[config.mk]
export PLATFORM = ihp-sg13g2
export DESIGN_NAME = sram_stream_reader_flat
export DESIGN_NICKNAME = d
export VERILOG_FILES = /design/src/rtl/sram_stream_reader_if.sv /design/src/rtl/sram_stream_reader.sv /design/src/flat_wrapper.sv
export SDC_FILE = /design/constraint.sdc
export NUM_CORES = 1
export LEC_CHECK = 0
export ABC_AREA = 1
export BUFFER_PORTS_ARGS = -buffer_cell sg13g2_buf_4
export CORE_MARGIN = 20
export CORE_UTILIZATION = 25
export CTS_BUF_LIST = sg13g2_buf_8
export CTS_CLUSTER_SIZE = 6
export DETAILED_ROUTE_END_ITERATION = 6
export MAX_ROUTING_LAYER = Metal4
export PLACE_DENSITY = 0.43
export SKIP_CTS_REPAIR_TIMING = 1
export SYNTH_ARGS = -nofsm -noshare
export SYNTH_HDL_FRONTEND = slang
export SYNTH_SLANG_ARGS = --single-unit
[constraint.sdc]
create_clock -name clk -period 3.01 [get_ports clk]
set_input_delay 0.602 -clock clk [delete_from_list [all_inputs] [get_ports clk]]
set_output_delay 0.602 -clock clk [all_outputs]
set_load 0.01 [all_outputs]
[src/rtl/sram_stream_reader_if.sv]
// Bus bundle for sram_stream_reader: control (start/busy/done), the
// Avalon-MM read port towards the SRAM, and the outgoing valid/ready stream.
//
// Handshake: a stream word transfers on a rising clk edge where
// st_valid & st_ready are both 1. Once raised, st_valid and st_data stay
// stable until that transfer happens. st_ready may change freely. The SRAM
// read uses no handshake: each cycle with chipselect=1 is one read, and
// readdata is valid exactly one cycle later.
interface sram_stream_reader_if #(
    parameter int ADDR_W = 16,
    parameter int DATA_W = 32
);
    logic              start;
    logic [ADDR_W-1:0] base_addr;
    logic [ADDR_W:0]   length;
    logic              busy;
    logic              done;
    logic [ADDR_W-1:0] address;
    logic              chipselect;
    logic              write;
    logic [DATA_W/8-1:0] byteenable;
    logic [DATA_W-1:0] readdata;
    logic [DATA_W-1:0] st_data;
    logic              st_valid;
    logic              st_ready;

    // The reader's own view of the bundle.
    modport master (
        input  start, base_addr, length, readdata, st_ready,
        output busy, done, address, chipselect, write, byteenable,
        output st_data, st_valid
    );

    // The environment's view: controller, SRAM port and stream sink.
    modport slave (
        output start, base_addr, length, readdata, st_ready,
        input  busy, done, address, chipselect, write, byteenable,
        input  st_data, st_valid
    );
endinterface

[src/rtl/sram_stream_reader.sv]
// Drains a contiguous block of SRAM words into a valid/ready stream.
// Reads issue at up to one per cycle. A small show-ahead FIFO absorbs the
// one-cycle read latency. Issue is gated by a credit check
// (fifo_count + inflight < FIFO_DEPTH), so every returning word has a slot.
module sram_stream_reader #(
    parameter int ADDR_W     = 16,
    parameter int DATA_W     = 32,
    parameter int FIFO_DEPTH = 4
) (
    input  logic                 clk,
    input  logic                 reset_n,
    sram_stream_reader_if.master bus,
    output logic [1:0]           dbg_state
);
    localparam int PW = $clog2(FIFO_DEPTH);
    localparam int CW = PW + 1;
    localparam logic [CW:0] DEPTH_C = (CW+1)'(FIFO_DEPTH);

    typedef enum logic [1:0] {
        S_IDLE  = 2'd0,
        S_RUN   = 2'd1,
        S_DRAIN = 2'd2
    } state_t;

    state_t            state_q, state_d;
    logic [ADDR_W-1:0] addr_q;
    logic [ADDR_W-1:0] last_addr_q;
    logic [ADDR_W:0]   issue_left_q;
    logic [ADDR_W:0]   recv_left_q;
    logic              inflight_q;
    logic              done_q;
    logic [DATA_W-1:0] fifo_mem [FIFO_DEPTH];
    logic [PW-1:0]     wr_ptr_q;
    logic [PW-1:0]     rd_ptr_q;
    logic [CW-1:0]     count_q;

    logic issue;
    logic push;
    logic pop;
    logic credit_ok;
    logic accept_start;
    logic zero_start;
    logic last_pop;

    // Next-state and per-cycle strobes. The credit check counts the read
    // still in flight, because its word lands in the FIFO next cycle.
    always_comb begin
        state_d      = state_q;
        issue        = 1'b0;
        accept_start = 1'b0;
        zero_start   = 1'b0;
        push         = inflight_q;
        pop          = (count_q != '0) && bus.st_ready;
        last_pop     = pop && (recv_left_q == (ADDR_W+1)'(1));
        credit_ok    = ({1'b0, count_q} + {{CW{1'b0}}, inflight_q}) < DEPTH_C;
        case (state_q)
            S_IDLE: begin
                if (bus.start) begin
                    if (bus.length != '0) begin
                        accept_start = 1'b1;
                        state_d      = S_RUN;
                    end else begin
                        zero_start = 1'b1;
                    end
                end
            end
            S_RUN: begin
                if ((issue_left_q != '0) && credit_ok) begin
                    issue = 1'b1;
                    if (issue_left_q == (ADDR_W+1)'(1)) begin
                        state_d = S_DRAIN;
                    end
                end
            end
            S_DRAIN: begin
                if (last_pop) begin
                    state_d = S_IDLE;
                end
            end
            default: state_d = S_IDLE;
        endcase
    end

    // State register.
    always_ff @(posedge clk or negedge reset_n) begin
        if (!reset_n) begin
            state_q <= S_IDLE;
        end else begin
            state_q <= state_d;
        end
    end

    // Address pointer and the issue/receive countdowns. Addresses wrap
    // naturally at 2^ADDR_W.
    always_ff @(posedge clk or negedge reset_n) begin
        if (!reset_n) begin
            addr_q       <= '0;
            last_addr_q  <= '0;
            issue_left_q <= '0;
            recv_left_q  <= '0;
            inflight_q   <= 1'b0;
            done_q       <= 1'b0;
        end else begin
            inflight_q <= issue;
            done_q     <= zero_start || last_pop;
            if (accept_start) begin
                addr_q       <= bus.base_addr;
                issue_left_q <= bus.length;
                recv_left_q  <= bus.length;
            end else begin
                if (issue) begin
                    addr_q       <= addr_q + 1'b1;
                    last_addr_q  <= addr_q;
                    issue_left_q <= issue_left_q - 1'b1;
                end
                if (pop) begin
                    recv_left_q <= recv_left_q - 1'b1;
                end
            end
        end
    end

    // FIFO pointers and occupancy. A reset empties the FIFO and drops the
    // read in flight.
    always_ff @(posedge clk or negedge reset_n) begin
        if (!reset_n) begin
            wr_ptr_q <= '0;
            rd_ptr_q <= '0;
            count_q  <= '0;
        end else begin
            if (push) wr_ptr_q <= wr_ptr_q + 1'b1;
            if (pop)  rd_ptr_q <= rd_ptr_q + 1'b1;
            case ({push, pop})
                2'b10:   count_q <= count_q + 1'b1;
                2'b01:   count_q <= count_q - 1'b1;
                default: count_q <= count_q;
            endcase
        end
    end

    // FIFO storage. It has no reset because an empty FIFO hides its contents.
    always_ff @(posedge clk) begin
        if (push) begin
            fifo_mem[wr_ptr_q] <= bus.readdata;
        end
    end

    assign bus.busy       = (state_q != S_IDLE);
    assign bus.done       = done_q;
    assign bus.chipselect = issue;
    assign bus.address    = issue ? addr_q : last_addr_q;
    assign bus.write      = 1'b0;
    assign bus.byteenable = '1;
    assign bus.st_valid   = (count_q != '0);
    assign bus.st_data    = (count_q != '0) ? fifo_mem[rd_ptr_q] : '0;
    assign dbg_state      = state_q;

endmodule

[src/flat_wrapper.sv]
// flat-port wrapper written by rule: the top's interface ports become plain ports
module sram_stream_reader_flat 
#(
    parameter int ADDR_W     = 16,
    parameter int DATA_W     = 32,
    parameter int FIFO_DEPTH = 4
)
  (clk, reset_n, dbg_state, bus_start, bus_base_addr, bus_length, bus_readdata, bus_st_ready, bus_busy, bus_done, bus_address, bus_chipselect, bus_write, bus_byteenable, bus_st_data, bus_st_valid);
  sram_stream_reader_if #(.ADDR_W(ADDR_W), .DATA_W(DATA_W)) bus_i ();
  input  logic clk;
  input  logic reset_n;
  output logic [1:0] dbg_state;
  input wire logic [$bits(bus_i.start)-1:0] bus_start;
  input wire logic [$bits(bus_i.base_addr)-1:0] bus_base_addr;
  input wire logic [$bits(bus_i.length)-1:0] bus_length;
  input wire logic [$bits(bus_i.readdata)-1:0] bus_readdata;
  input wire logic [$bits(bus_i.st_ready)-1:0] bus_st_ready;
  output wire logic [$bits(bus_i.busy)-1:0] bus_busy;
  output wire logic [$bits(bus_i.done)-1:0] bus_done;
  output wire logic [$bits(bus_i.address)-1:0] bus_address;
  output wire logic [$bits(bus_i.chipselect)-1:0] bus_chipselect;
  output wire logic [$bits(bus_i.write)-1:0] bus_write;
  output wire logic [$bits(bus_i.byteenable)-1:0] bus_byteenable;
  output wire logic [$bits(bus_i.st_data)-1:0] bus_st_data;
  output wire logic [$bits(bus_i.st_valid)-1:0] bus_st_valid;
  assign bus_i.start = bus_start;
  assign bus_i.base_addr = bus_base_addr;
  assign bus_i.length = bus_length;
  assign bus_i.readdata = bus_readdata;
  assign bus_i.st_ready = bus_st_ready;
  assign bus_busy = bus_i.busy;
  assign bus_done = bus_i.done;
  assign bus_address = bus_i.address;
  assign bus_chipselect = bus_i.chipselect;
  assign bus_write = bus_i.write;
  assign bus_byteenable = bus_i.byteenable;
  assign bus_st_data = bus_i.st_data;
  assign bus_st_valid = bus_i.st_valid;
  sram_stream_reader #(.ADDR_W(ADDR_W), .DATA_W(DATA_W), .FIFO_DEPTH(FIFO_DEPTH)) u_core (.clk(clk), .reset_n(reset_n), .bus(bus_i), .dbg_state(dbg_state));
endmodule
# [Yosys cells after proc, flatten, opt, wreduce, memory -nomap -nowiden]
# Memories as Yosys holds them, arrays and structs flattened.
# Cells that the tools add are included.
[op_classes] addsub=8 mul=0 n_div=0 n_lt_le_gt_ge=1 n_eq_ne=11 shifts=0 n_mux=25 bitwise_logic=0 reduce_logical=13
[op_table] operator="$mux 17" count=4
[op_table] operator="$mux 16" count=3
[op_table] operator="$eq 17x1->1 const B" count=2
[op_table] operator="$reduce_bool 17->1" count=2
[op_table] operator="$sub 17x1->17 const B" count=2
[op_table] operator="$mux 32" count=1
[op_table] operator="$add 16x1->16 const B" count=1
[op_table] operator="$mux 1" count=10
[op_table] operator="$mux 2" count=5
[op_table] operator="$ne 2x1->1 const B" count=4
[op_table] operator="$reduce_bool 2->1" count=4
[op_table] operator="$pmux 2 s3" count=1
[op_table] operator="$pmux 3 s2" count=1
[op_table] operator="$reduce_and 5->1" count=1
[op_table] operator="$add 2x1->2 const B" count=2
[op_table] operator="$add 3x1->4" count=1
[op_table] operator="$eq 2x1->1 const B" count=2
[op_table] operator="$eq 2x2->1 const B" count=2
[op_table] operator="$lt 4x3->1 const B" count=1
[op_table] operator="$add 3x1->3 const B" count=1
[op_table] operator="$logic_and 1x1->1" count=3
[op_table] operator="$reduce_bool 3->1" count=1
[op_table] operator="$sub 3x1->3 const B" count=1
[op_table] operator="$logic_not 2->1" count=1
[op_table] operator="2 further kinds" count=2
[totals] regBits=77 latch_bits=0 ramBits=128 rom_bits=0 input_bits=69 output_inout_bits=59 wordCells=69 memories=1
[mem_list] memory="u_core.fifo_mem" words=4 width=32 rd=1 rd_clocked_by_memory_dff=0 wr=1 line="sram_stream_reader.sv:32" rtl="logic [DATA_W-1:0] fifo_mem [FIFO_DEPTH];"

# [Longest topological paths before layout]
# Gate-level depths: netlist of the first run.
[logic_depth] ltp_word=7 ltp_mapped=14 depth_no_buf=13

# [Least setup slack after synthesis of the first run]
# OpenSTA, ideal clock, no wires.
[synth_path] path_kind="flip-flop to output port" start="register u_core.issue_left_q[1]" end="output bus_address[10]" arrival_ns=1.386 required_time_ns=2.408 setup_slack_ns=1.022 path_stages_with_launch=12 n_path_buf=3 cell_sequence="dfrbpq_1 -> nor2_2 -> nand3b_1 -> nor2_2 -> inv_1 -> nor3_2 -> nand3b_1 -> nand3_1 -> buf_2 -> buf_4 -> buf_4 -> mux2_1"
[synth_via] elab_chain_cells=5
[synth_rtl] item="start: declaration" line="sram_stream_reader.sv:28" rtl="logic [ADDR_W:0] issue_left_q;"
[synth_rtl] item="start signal: assignment" line="sram_stream_reader.sv:108" rtl="issue_left_q <= bus.length;"
[synth_rtl] item="start signal: assignment" line="sram_stream_reader.sv:114" rtl="issue_left_q <= issue_left_q - 1'b1;"
[synth_rtl] item="$reduce_bool 17->1" line="sram_stream_reader.sv:68" rtl="if ((issue_left_q != '0) && credit_ok) begin"
[synth_rtl] item="$logic_and 1x1->1" line="sram_stream_reader.sv:68"
[synth_rtl] item="$mux 1" line="sram_stream_reader.sv:68"
[synth_rtl] item="$mux 1" line="sram_stream_reader.sv:56" rtl="case (state_q)"
[synth_rtl] item="$mux 16" line="sram_stream_reader.sv:151" rtl="assign bus.address = issue ? addr_q : last_addr_q;"
[synth_rtl] item="end: declaration" line="flat_wrapper.sv:20" rtl="output wire logic [$bits(bus_i.address)-1:0] bus_address;"
# Every way passes these cells.

# [Worst setup path in the final report of the first run]
[layout_path] start="register u_core.issue_left_q[1]" end="output bus_address[15]"
# The elaborated chain is that of the path after synthesis.

==> impl_metrics.json, run 1 <==
{
  "status": "completed",
  "drt_iter0_markers": 278,
  "r2r_end": "u_core.issue_left_q[2]",
  "fin_ws_ns": 0.299,
  "final_nets": 1619,
  "p_leak_nw": 3250,
  "drc": 0,
  "period_share_pct": 90.1,
  "worst_setup_path_start_kind": "flip-flop",
  "vias": 8496,
  "syn_avg_cell_area_sq_um": 15.3,
  "grt_pass1_vias": 9140,
  "io_buffers": 122,
  "synth_top_area_share_pct": 53.8,
  "clock-root-buffer": "buf_8",
  "fin_crit_ns": 2.71,
  "maxCapViolations": 0,
  "antenna_found_initial": 0,
  "syn_inst": 1224,
  "drv_fanout": 0,
  "drive_gt1_share_pct": 12.4,
  "hp-start": "u_core.fifo_mem[2][0]",
  "coreArea_sq_mm": 0.0732,
  "netlist_top_cells_count": "o21ai_1, nand2_1, dfrbpq_1, inv_1, a21oi_1",
  "drv_slew": 0,
  "power_per_cell_area_mw_per_mm2": 531,
  "crit_path_cell_trace": "nor2_2 > nand3b_1 > nor2_2 > inv_1 > nor3_2 > nand3b_1 > nand3_1 > buf_1 > buf_1 > nand2_1 > o21ai_1 > buf_4",
  "via_per_inst": 5.46,
  "setup_viol": 0,
  "grt_util_all_layers_pct": 7.40,
  "dpl_cell_area_sq_mm": 0.0214,
  "slew-limit-headroom_pct": 83.2,
  "ys_warn_count": 1,
  "ys_types": 32,
  "ys_ff_latch": 205,
  "worst_pin_slew_ns": 0.421,
  "hold_viol_final": 0,
  "route.metal4.wl_microns": 100,
  "synth_area_leaders": "dfrbpq_1, o21ai_1, nand2_1",
  "rows": 71,
  "endpoint_kind": "output port",
  "finClkSkew_ns": 0.00671,
  "metal3_wirelength_mm": 18.9,
  "r2r_start": "u_core.issue_left_q[1]",
  "fin_setup_tns_ns": 0,
  "min_path_type": "flip-flop to flip-flop",
  "syn_area_sq_mm": 0.0187,
  "taps": 0,
  "cp_max_fo": 8,
  "hpwl_mm": 30.9,
  "clock-sinks": 205,
  "die_x_microns": 313,
  "final_design_area_no_fill_sq_mm": 0.0226,
  "arrival_ns": 2.11,
  "start_util_pct": 25.5,
  "syn_to_final_growth_pct": 21.3,
  "worstSetupPathType": "flip-flop to output port",
  "wl_metal2_mm": 21.2,
  "cts_tree": "built",
  "dieArea_sq_mm": 0.0981,
  "dr.pass1.iters": 4,
  "ios": 128,
  "worstSetupStartpoint": "u_core.issue_left_q[1]",
  "grt_setup_unrepaired": "no",
  "ir_drop_mv": 9.43,
  "ys_seq_area_share_pct": 53.8,
  "worstHoldPathCells": 2,
  "clk_pin_slew_ns": 0.03,
  "drt_wl_total_mm": 40.2,
  "grt_max_degree": 9,
  "wire_per_inst_microns": 25.9,
  "reg2reg_slack_ns": 0.76,
  "htreeDepth": 3,
  "pre_cts_slack_ns": 0.584,
  "fp.dieH_microns": 313,
  "synthFlopType": "dfrbpq_1",
  "ctsLongestPathBuffers": 3,
  "max_stage_delay_ns": 0.20,
  "yosysTopAreaCell": "dfrbpq_1",
  "place.gp.congestion": 0.638,
  "synthMostInstantiatedCell": "o21ai_1",
  "antenna_left": 0,
  "power_w": 0.0120,
  "grt-ovfl-total": 0,
  "max_freq_ghz": 0.369,
  "cp_slowest_cell": "dfrbpq_1",
  "grt_first_pass_wirelength_mm": 61.3,
  "clkLatencyLatePin_ns": 0.30,
  "cp.required_ns": 2.41,
  "numCtsBuffers": 44,
  "antenna_cells": 0,
  "reg2regPathDepth": 15,
  "holdPathEnd": "u_core.fifo_mem[2][0]"
}
[worst max-delay path, delay by kind of cell, from the launching register on]
kind	cells	cell delay (ns)
AOI/OAI and AO/OA	1	0.06
buffers and inverters	4	0.58
and+or+nand+nor	7	0.97
DFF	1	0.20
[through the flow]
stage / hold slack [ns] / cells / utilization (%)
after CTS: 0.288 / 1552 / 30.9
final: 0.285 / 1555 / 30.9
after floorplan: 0.266 / 1355 / -
after global placement: 0.275 / 1501 / 29.3
after detailed placement: 0.279 / 1501 / 29.3
after global routing: 0.299 / 1555 / 30.9
[per-layer routing]
layer	global-route usage [%]	part of all wire, %	vias up
Metal5	-	0	-
Metal3	9.34	47	35
Metal1	-	-	4711
Metal4	0	0.25	0
Metal2	12.3	53	3750
[power breakdown]
part | internal [W] | switching, W
Combinational | 0.00180 | 0.00226
Sequential | 0.00550 | 0.000458
Clock | 0.00120 | 0.000805
Total | 0.00850 | 0.00352
[state kept, by name, indices dropped and copies added (netlist names)]
| register | count |
|---|---|
| u_core.fifo_mem | 128 |
| u_core.bus.done | 1 |
| u_core.recv_left_q | 17 |
| u_core.addr_q | 16 |
| u_core.dbg_state | 2 |
| u_core.wr_ptr_q | 2 |
| u_core.inflight_q | 1 |
| u_core.rd_ptr_q | 2 |
| u_core.last_addr_q | 16 |
| u_core.issue_left_q | 17 |
| u_core.count_q | 3 |
[area by class of cell]
cell class,count,area (sq um)
fill,4975,50500
timing repair buffer,232,2580
multi-input combinational,813,7220
sequential,205,10000
clock inverter,2,16.3
clock buffer,49,1160
tie,133,965
inverter,121,662
[worst max-delay path by stage]
stage          slack, ns  depth (start not counted)              end
2_1_floorplan       1.02                         11  bus_address[10]
3_3_place_gp        0.66                         12   bus_address[4]
3_5_place_dp        0.58                         12   bus_address[4]
4_1_cts             0.23                         11  bus_address[10]
5_1_grt             0.04                         12  bus_address[15]
6_report            0.30                         12  bus_address[15]
[cells in the final DEF (no fill, tap or decap), types with 58 or more instances in the layout]
cell / count
a21oi_1: 103
buf_1: 105
buf_4: 122
dfrbpq_1: 205
inv_1: 120
nand2_1: 210
nand2b_1: 73
nand3_1: 58
o21ai_1: 234
tiehi: 132
[cells by family (layout without fill, tap and decap cells)]
group | count (synthesis) | after routing | synth area share, %
buffers and inverters | 204 | 404 | 7.47
AOI/OAI and AO/OA | 349 | 349 | 17.1
other | 2 | 133 | 0.0777
and+or+nand+nor | 439 | 439 | 19.4
xor gates and xnor gates | 17 | 17 | 1.32
DFF | 205 | 205 | 53.8
muxes | 8 | 8 | 0.777
No activity file was read; power rests on OpenSTA's default activity.
==> run 2: changes to the inputs <==
--- a/config.mk
+++ b/config.mk
@@ -7,7 +7,6 @@
 export LEC_CHECK = 0
 export ABC_AREA = 1
 export BUFFER_PORTS_ARGS = -buffer_cell sg13g2_buf_4
-export CORE_MARGIN = 20
 export CORE_UTILIZATION = 25
 export CTS_BUF_LIST = sg13g2_buf_8
 export CTS_CLUSTER_SIZE = 6
==> constraint.sdc (replaced) <==
create_clock -name clk -period 2.77 [get_ports clk]
set_input_delay 0.554 -clock clk [delete_from_list [all_inputs] [get_ports clk]]
set_output_delay 0.554 -clock clk [all_outputs]
set_load 0.01 [all_outputs]
==> impl_metrics.json, run 2 (synthesized netlist as in run 1, its figures left out) <==
{
  "die_x_microns": 308,
  "dieArea_sq_mm": 0.0950,
  "reg2regPathDepth": 16,
  "fin_setup_tns_ns": 0,
  "ctsLongestPathBuffers": 3,
  "crit_path_cell_trace": "nor2_2 > nand3b_1 > nor2_2 > inv_1 > nor3_2 > nand3b_1 > nand3_1 > buf_8 > buf_1 > buf_1 > mux2_1 > buf_4",
  "status": "completed",
  "post-route-util_pct": 31.1,
  "final_cell_mix": "o21ai_1, nand2_1, dfrbpq_1",
  "clock-root-buffer": "buf_8",
  "via_per_inst": 5.50,
  "taps": 0,
  "ios": 128,
  "largest_reg_flops": 128,
  "drive_gt1_share_pct": 12.7,
  "io_buffers": 122,
  "grt_util_all_layers_pct": 7.74,
  "numCtsBuffers": 44,
  "finClkSkew_ns": 0.0130,
  "fin_crit_ns": 2.54,
  "clock-sinks": 205,
  "max_freq_ghz": 0.394,
  "mostFrequentLayoutCell": "o21ai_1",
  "cp.required_ns": 2.22,
  "hold_viol_final": 0,
  "endpoint_kind": "output port",
  "clk_pin_slew_ns": 0.03,
  "period_share_pct": 91.7,
  "cp_slowest_cell": "dfrbpq_1",
  "grt_pass1_vias": 9290,
  "drv_slew": 0,
  "r2r_start": "u_core.issue_left_q[1]",
  "clkLatencyLatePin_ns": 0.30,
  "maxCapViolations": 0,
  "syn_to_final_growth_pct": 21.8,
  "power_per_cell_area_mw_per_mm2": 578,
  "drt_wl_total_mm": 40.6,
  "hpwl_mm": 30.9,
  "wire_per_inst_microns": 25.9,
  "fp.dieH_microns": 308,
  "largest_registers": "u_core.fifo_mem x128, u_core.issue_left_q x17, u_core.recv_left_q x17",
  "worstHoldPathCells": 2,
  "dp.cells": 1512,
  "dr.pass1.iters": 4,
  "antenna_cells": 0,
  "final_nets": 1629,
  "setup_viol": 0,
  "worst_setup_path_start_kind": "flip-flop",
  "drt_iter0_markers": 329,
  "htreeDepth": 3,
  "drv_fanout": 0,
  "worst_pin_slew_ns": 0.573,
  "hp-start": "u_core.fifo_mem[0][31]",
  "holdPathEnd": "u_core.fifo_mem[0][31]",
  "reg2reg_slack_ns": 0.61,
  "fill_cells": 4976,
  "largest-register": "u_core.fifo_mem",
  "grt-ovfl-total": 0,
  "drc": 0,
  "cp_max_fo": 8,
  "p_leak_nw": 3250,
  "coreArea_sq_mm": 0.0732,
  "arrival_ns": 1.99,
  "max_stage_delay_ns": 0.21,
  "start_util_pct": 25.5,
  "vias": 8603,
  "worstSetupPathType": "flip-flop to output port",
  "min_path_type": "flip-flop to flip-flop",
  "antenna_left": 0,
  "grt_setup_unrepaired": "no",
  "hold_ws_ns": 0.283,
  "r2r_end": "u_core.issue_left_q[2]",
  "antenna_found_initial": 0,
  "pre_cts_slack_ns": 0.475,
  "place.gp.congestion": 0.651,
  "cts_tree": "built",
  "slew-limit-headroom_pct": 77.2,
  "grt_first_pass_wirelength_mm": 62.5,
  "rows": 71,
  "fin_ws_ns": 0.229,
  "grt_max_degree": 9,
  "ir_drop_mv": 22.7,
  "final_cells": 1565
}
==> run 2: cell count changes in the layout (fill, tap and decap cells not counted) <==
| cell | delta |
|---|---|
| buf_8 | +2 |
| buf_2 | +3 |
| buf_1 | +5 |
==> run 2: area by class of cell <==
cell class	count	area (sq um)	share of cell area, %
clock buffers	49	1160	5.08
clock inverters	2	16.3	0.0718
inverters	121	662	2.91
multi-input cells	813	7220	31.7
flip-flops and latches	205	10000	44.1
tie cells	133	965	4.24
repair buffers	242	2690	11.8
==> run 2: how the worst max path moves through the flow <==
stage | startpoint | end | depth (start not counted)
2_1_floorplan | u_core.issue_left_q[1] | bus_address[10] | 11
3_3_place_gp | u_core.issue_left_q[1] | bus_address[1] | 11
3_5_place_dp | u_core.issue_left_q[1] | bus_address[10] | 11
4_1_cts | u_core.issue_left_q[1] | bus_address[10] | 11
5_1_grt | u_core.issue_left_q[1] | bus_address[1] | 12
6_report | u_core.issue_left_q[1] | bus_address[1] | 12
==> run 2: report_power, final <==
group	total, W	internal [W]	switching (W)
Clock	0.00218	0.00130	0.000878
Sequential	0.00650	0.00598	0.000520
Combinational	0.00446	0.00200	0.00246
Total	0.0131	0.00928	0.00386
==> run 2: metrics by stage <==
stage | instance area [sq um] | power, W
6_report | 22700 | 0.0131
5_1_grt | 22700 | 0.0141
4_1_cts | 22700 | 0.0133
3_5_place_dp | 21500 | 0.0111
3_3_place_gp | 21500 | 0.0111
2_1_floorplan | 19600 | 0.00922
==> run 2: layer usage <==
layer | GRT usage, % | up-vias | wire length (microns)
Metal5 | - | - | 0
Metal4 | 0 | 0 | 240
Metal2 | 12.8 | 3804 | 21100
Metal3 | 9.88 | 56 | 19200
Metal1 | - | 4743 | -
==> run 2: critical path: cells and delay by family, from the launching register on <==
family	cells	cell delay, ns
buffers and inverters	5	0.55
AND/OR/NAND/NOR	6	0.76
multiplexers	1	0.17
flip-flops	1	0.21
==> run 3: changes to the inputs <==
--- a/config.mk
+++ b/config.mk
@@ -13,6 +13,7 @@
 export DETAILED_ROUTE_END_ITERATION = 6
 export MAX_ROUTING_LAYER = Metal4
 export PLACE_DENSITY = 0.43
+export REMOVE_ABC_BUFFERS = 1
 export SKIP_CTS_REPAIR_TIMING = 1
 export SYNTH_ARGS = -nofsm -noshare
 export SYNTH_HDL_FRONTEND = slang
==> constraint.sdc (replaced) <==
create_clock -name clk -period 3.1 [get_ports clk]
set_input_delay 0.62 -clock clk [delete_from_list [all_inputs] [get_ports clk]]
set_output_delay 0.62 -clock clk [all_outputs]
set_load 0.01 [all_outputs]
==> impl_metrics.json, run 3 (synthesized netlist as in run 1, its figures left out) <==
{
  "status": "completed",
  "final_nets": 1623,
  "worstSetupPathType": "flip-flop to output port",
  "max_freq_ghz": 0.357,
  "comb_power_share_pct": 34.1,
  "setup_viol": 0,
  "ios": 128,
  "max_stage_delay_ns": 0.21,
  "clock-sinks": 205,
  "power_per_cell_area_mw_per_mm2": 519,
  "cp_slowest_cell": "nand3_1",
  "hold_viol_final": 0,
  "clock-root-buffer": "buf_8",
  "final_cell_mix": "o21ai_1, nand2_1, dfrbpq_1",
  "grt_pass1_vias": 9422,
  "min_path_type": "flip-flop to flip-flop",
  "dr.pass1.iters": 4,
  "clk_pin_slew_ns": 0.03,
  "clkLatencyLatePin_ns": 0.29,
  "antenna_found_initial": 0,
  "drt_wl_total_mm": 40.4,
  "start_util_pct": 25.5,
  "fin_setup_tns_ns": 0,
  "post-route-util_pct": 31.0,
  "maxCapViolations": 0,
  "power_w": 0.0118,
  "numCtsBuffers": 44,
  "finClkSkew_ns": 0.00555,
  "worst_setup_path_start_kind": "flip-flop",
  "p_sw_w": 0.00349,
  "mostFrequentLayoutCell": "o21ai_1",
  "rows": 71,
  "arrival_ns": 2.18,
  "taps": 0,
  "antenna_cells": 0,
  "drt_iter0_markers": 257,
  "cp.required_ns": 2.48,
  "grt-ovfl-total": 0,
  "vias": 8713,
  "drv_fanout": 0,
  "worst_pin_slew_ns": 0.399,
  "clkPwrFrac_pct": 16.7,
  "slew-limit-headroom_pct": 84.1,
  "grt_max_degree": 9,
  "crit_path_cell_trace": "nor2_2 > nand3b_1 > nor2_2 > inv_1 > nor3_2 > nand3b_1 > nand3_1 > buf_2 > buf_1 > nand2_1 > o21ai_1 > buf_4",
  "drc": 0,
  "period_share_pct": 90.5,
  "die_x_microns": 308,
  "htreeDepth": 3,
  "fill_cells": 4939,
  "ir_drop_mv": 12.1,
  "largest_reg_flops": 128,
  "endpoint_kind": "output port",
  "fin_crit_ns": 2.80,
  "grt_util_all_layers_pct": 7.76,
  "crit_family": "simple AND/OR/NAND/NOR gates",
  "wire_per_inst_microns": 25.9,
  "fp.dieH_microns": 308,
  "antenna_left": 0,
  "cts_tree": "built",
  "grt_first_pass_wirelength_mm": 62.6,
  "ctsLongestPathBuffers": 3,
  "largest-register": "u_core.fifo_mem",
  "io_buffers": 122,
  "p_int_w": 0.00826,
  "path_buf_inv": 4,
  "coreArea_sq_mm": 0.0732,
  "drive_gt1_share_pct": 12.3,
  "syn_to_final_growth_pct": 21.4,
  "hpwl_mm": 31.1,
  "p_sw_share_pct": 29.7,
  "cp_max_fo": 8,
  "dpl_cell_area_sq_mm": 0.0215,
  "via_per_inst": 5.59,
  "seqPwrFrac_pct": 49.3,
  "largest_registers": "u_core.fifo_mem x128, u_core.issue_left_q x17, u_core.recv_left_q x17",
  "final_design_area_no_fill_sq_mm": 0.0227,
  "p_leak_nw": 3260,
  "place.gp.congestion": 0.667,
  "grt_setup_unrepaired": "no",
  "drv_slew": 0,
  "dieArea_sq_mm": 0.0950
}
[run 3: cell count changes in the layout (fill, tap and decap cells not counted), sizes merged]
| cell | before | now |
|---|---|---|
| buf | 291 | 285 |
[run 3: metal layers]
| layer | routed length, microns | GRT usage [%] |
|---|---|---|
| Metal2 | 20500 | 12.5 |
| Metal3 | 19700 | 10.2 |
| Metal4 | 222 | 0 |
| Metal5 | 0 | - |
[run 3: through the flow]
stage               setup slack, ns  hold slack (ns)  cells
global route                 0.0547            0.302   1559
floorplan                     0.132            0.266   1272
CTS                           0.260            0.288   1559
finish                        0.295            0.285   1559
detailed placement            0.424            0.279   1508
global placement              0.547            0.275   1508
[run 3: tightest hold or removal path, stage by stage, from the launching register on]
cell      delay [ns]
dfrbpq_1        0.17
nand2_1         0.04
o21ai_1         0.04
[run 3: final cells by class]
| class | count | area, sq um | share of cell area, % |
|---|---|---|---|
| repair buffers | 236 | 2600 | 11.5 |
| clock inverters | 2 | 16.3 | 0.0721 |
| multi-input cells | 813 | 7220 | 31.8 |
| tie cells | 133 | 965 | 4.26 |
| flip-flops and latches | 205 | 10000 | 44.3 |
| inverters | 121 | 662 | 2.92 |
| clock buffers | 49 | 1160 | 5.10 |
[run 3: power by group through the flow]
stage	logic [W]	registers (W)	clock network, W
3_3_place_gp	0.00405	0.00582	0
5_1_grt	0.00457	0.00589	0.00212
4_1_cts	0.00409	0.00580	0.00201
6_report	0.00400	0.00579	0.00196
3_5_place_dp	0.00406	0.00582	0
2_1_floorplan	0.00241	0.00571	0
[run 3: path summary, 6_finish.rpt]
path	startpoint	endpoint	slack, ns	cells after the start
min reg2reg	u_core.fifo_mem[2][31]	u_core.fifo_mem[2][31]	0.29	2
min in group asynchronous	reset_n	u_core.last_addr_q[5]	0.54	1
max reg2reg	u_core.issue_left_q[1]	u_core.addr_q[5]	0.85	13
max in group asynchronous	reset_n	u_core.bus.done	1.82	4
min	u_core.fifo_mem[2][31]	u_core.fifo_mem[2][31]	0.29	2
max	u_core.issue_left_q[1]	bus_address[11]	0.30	12
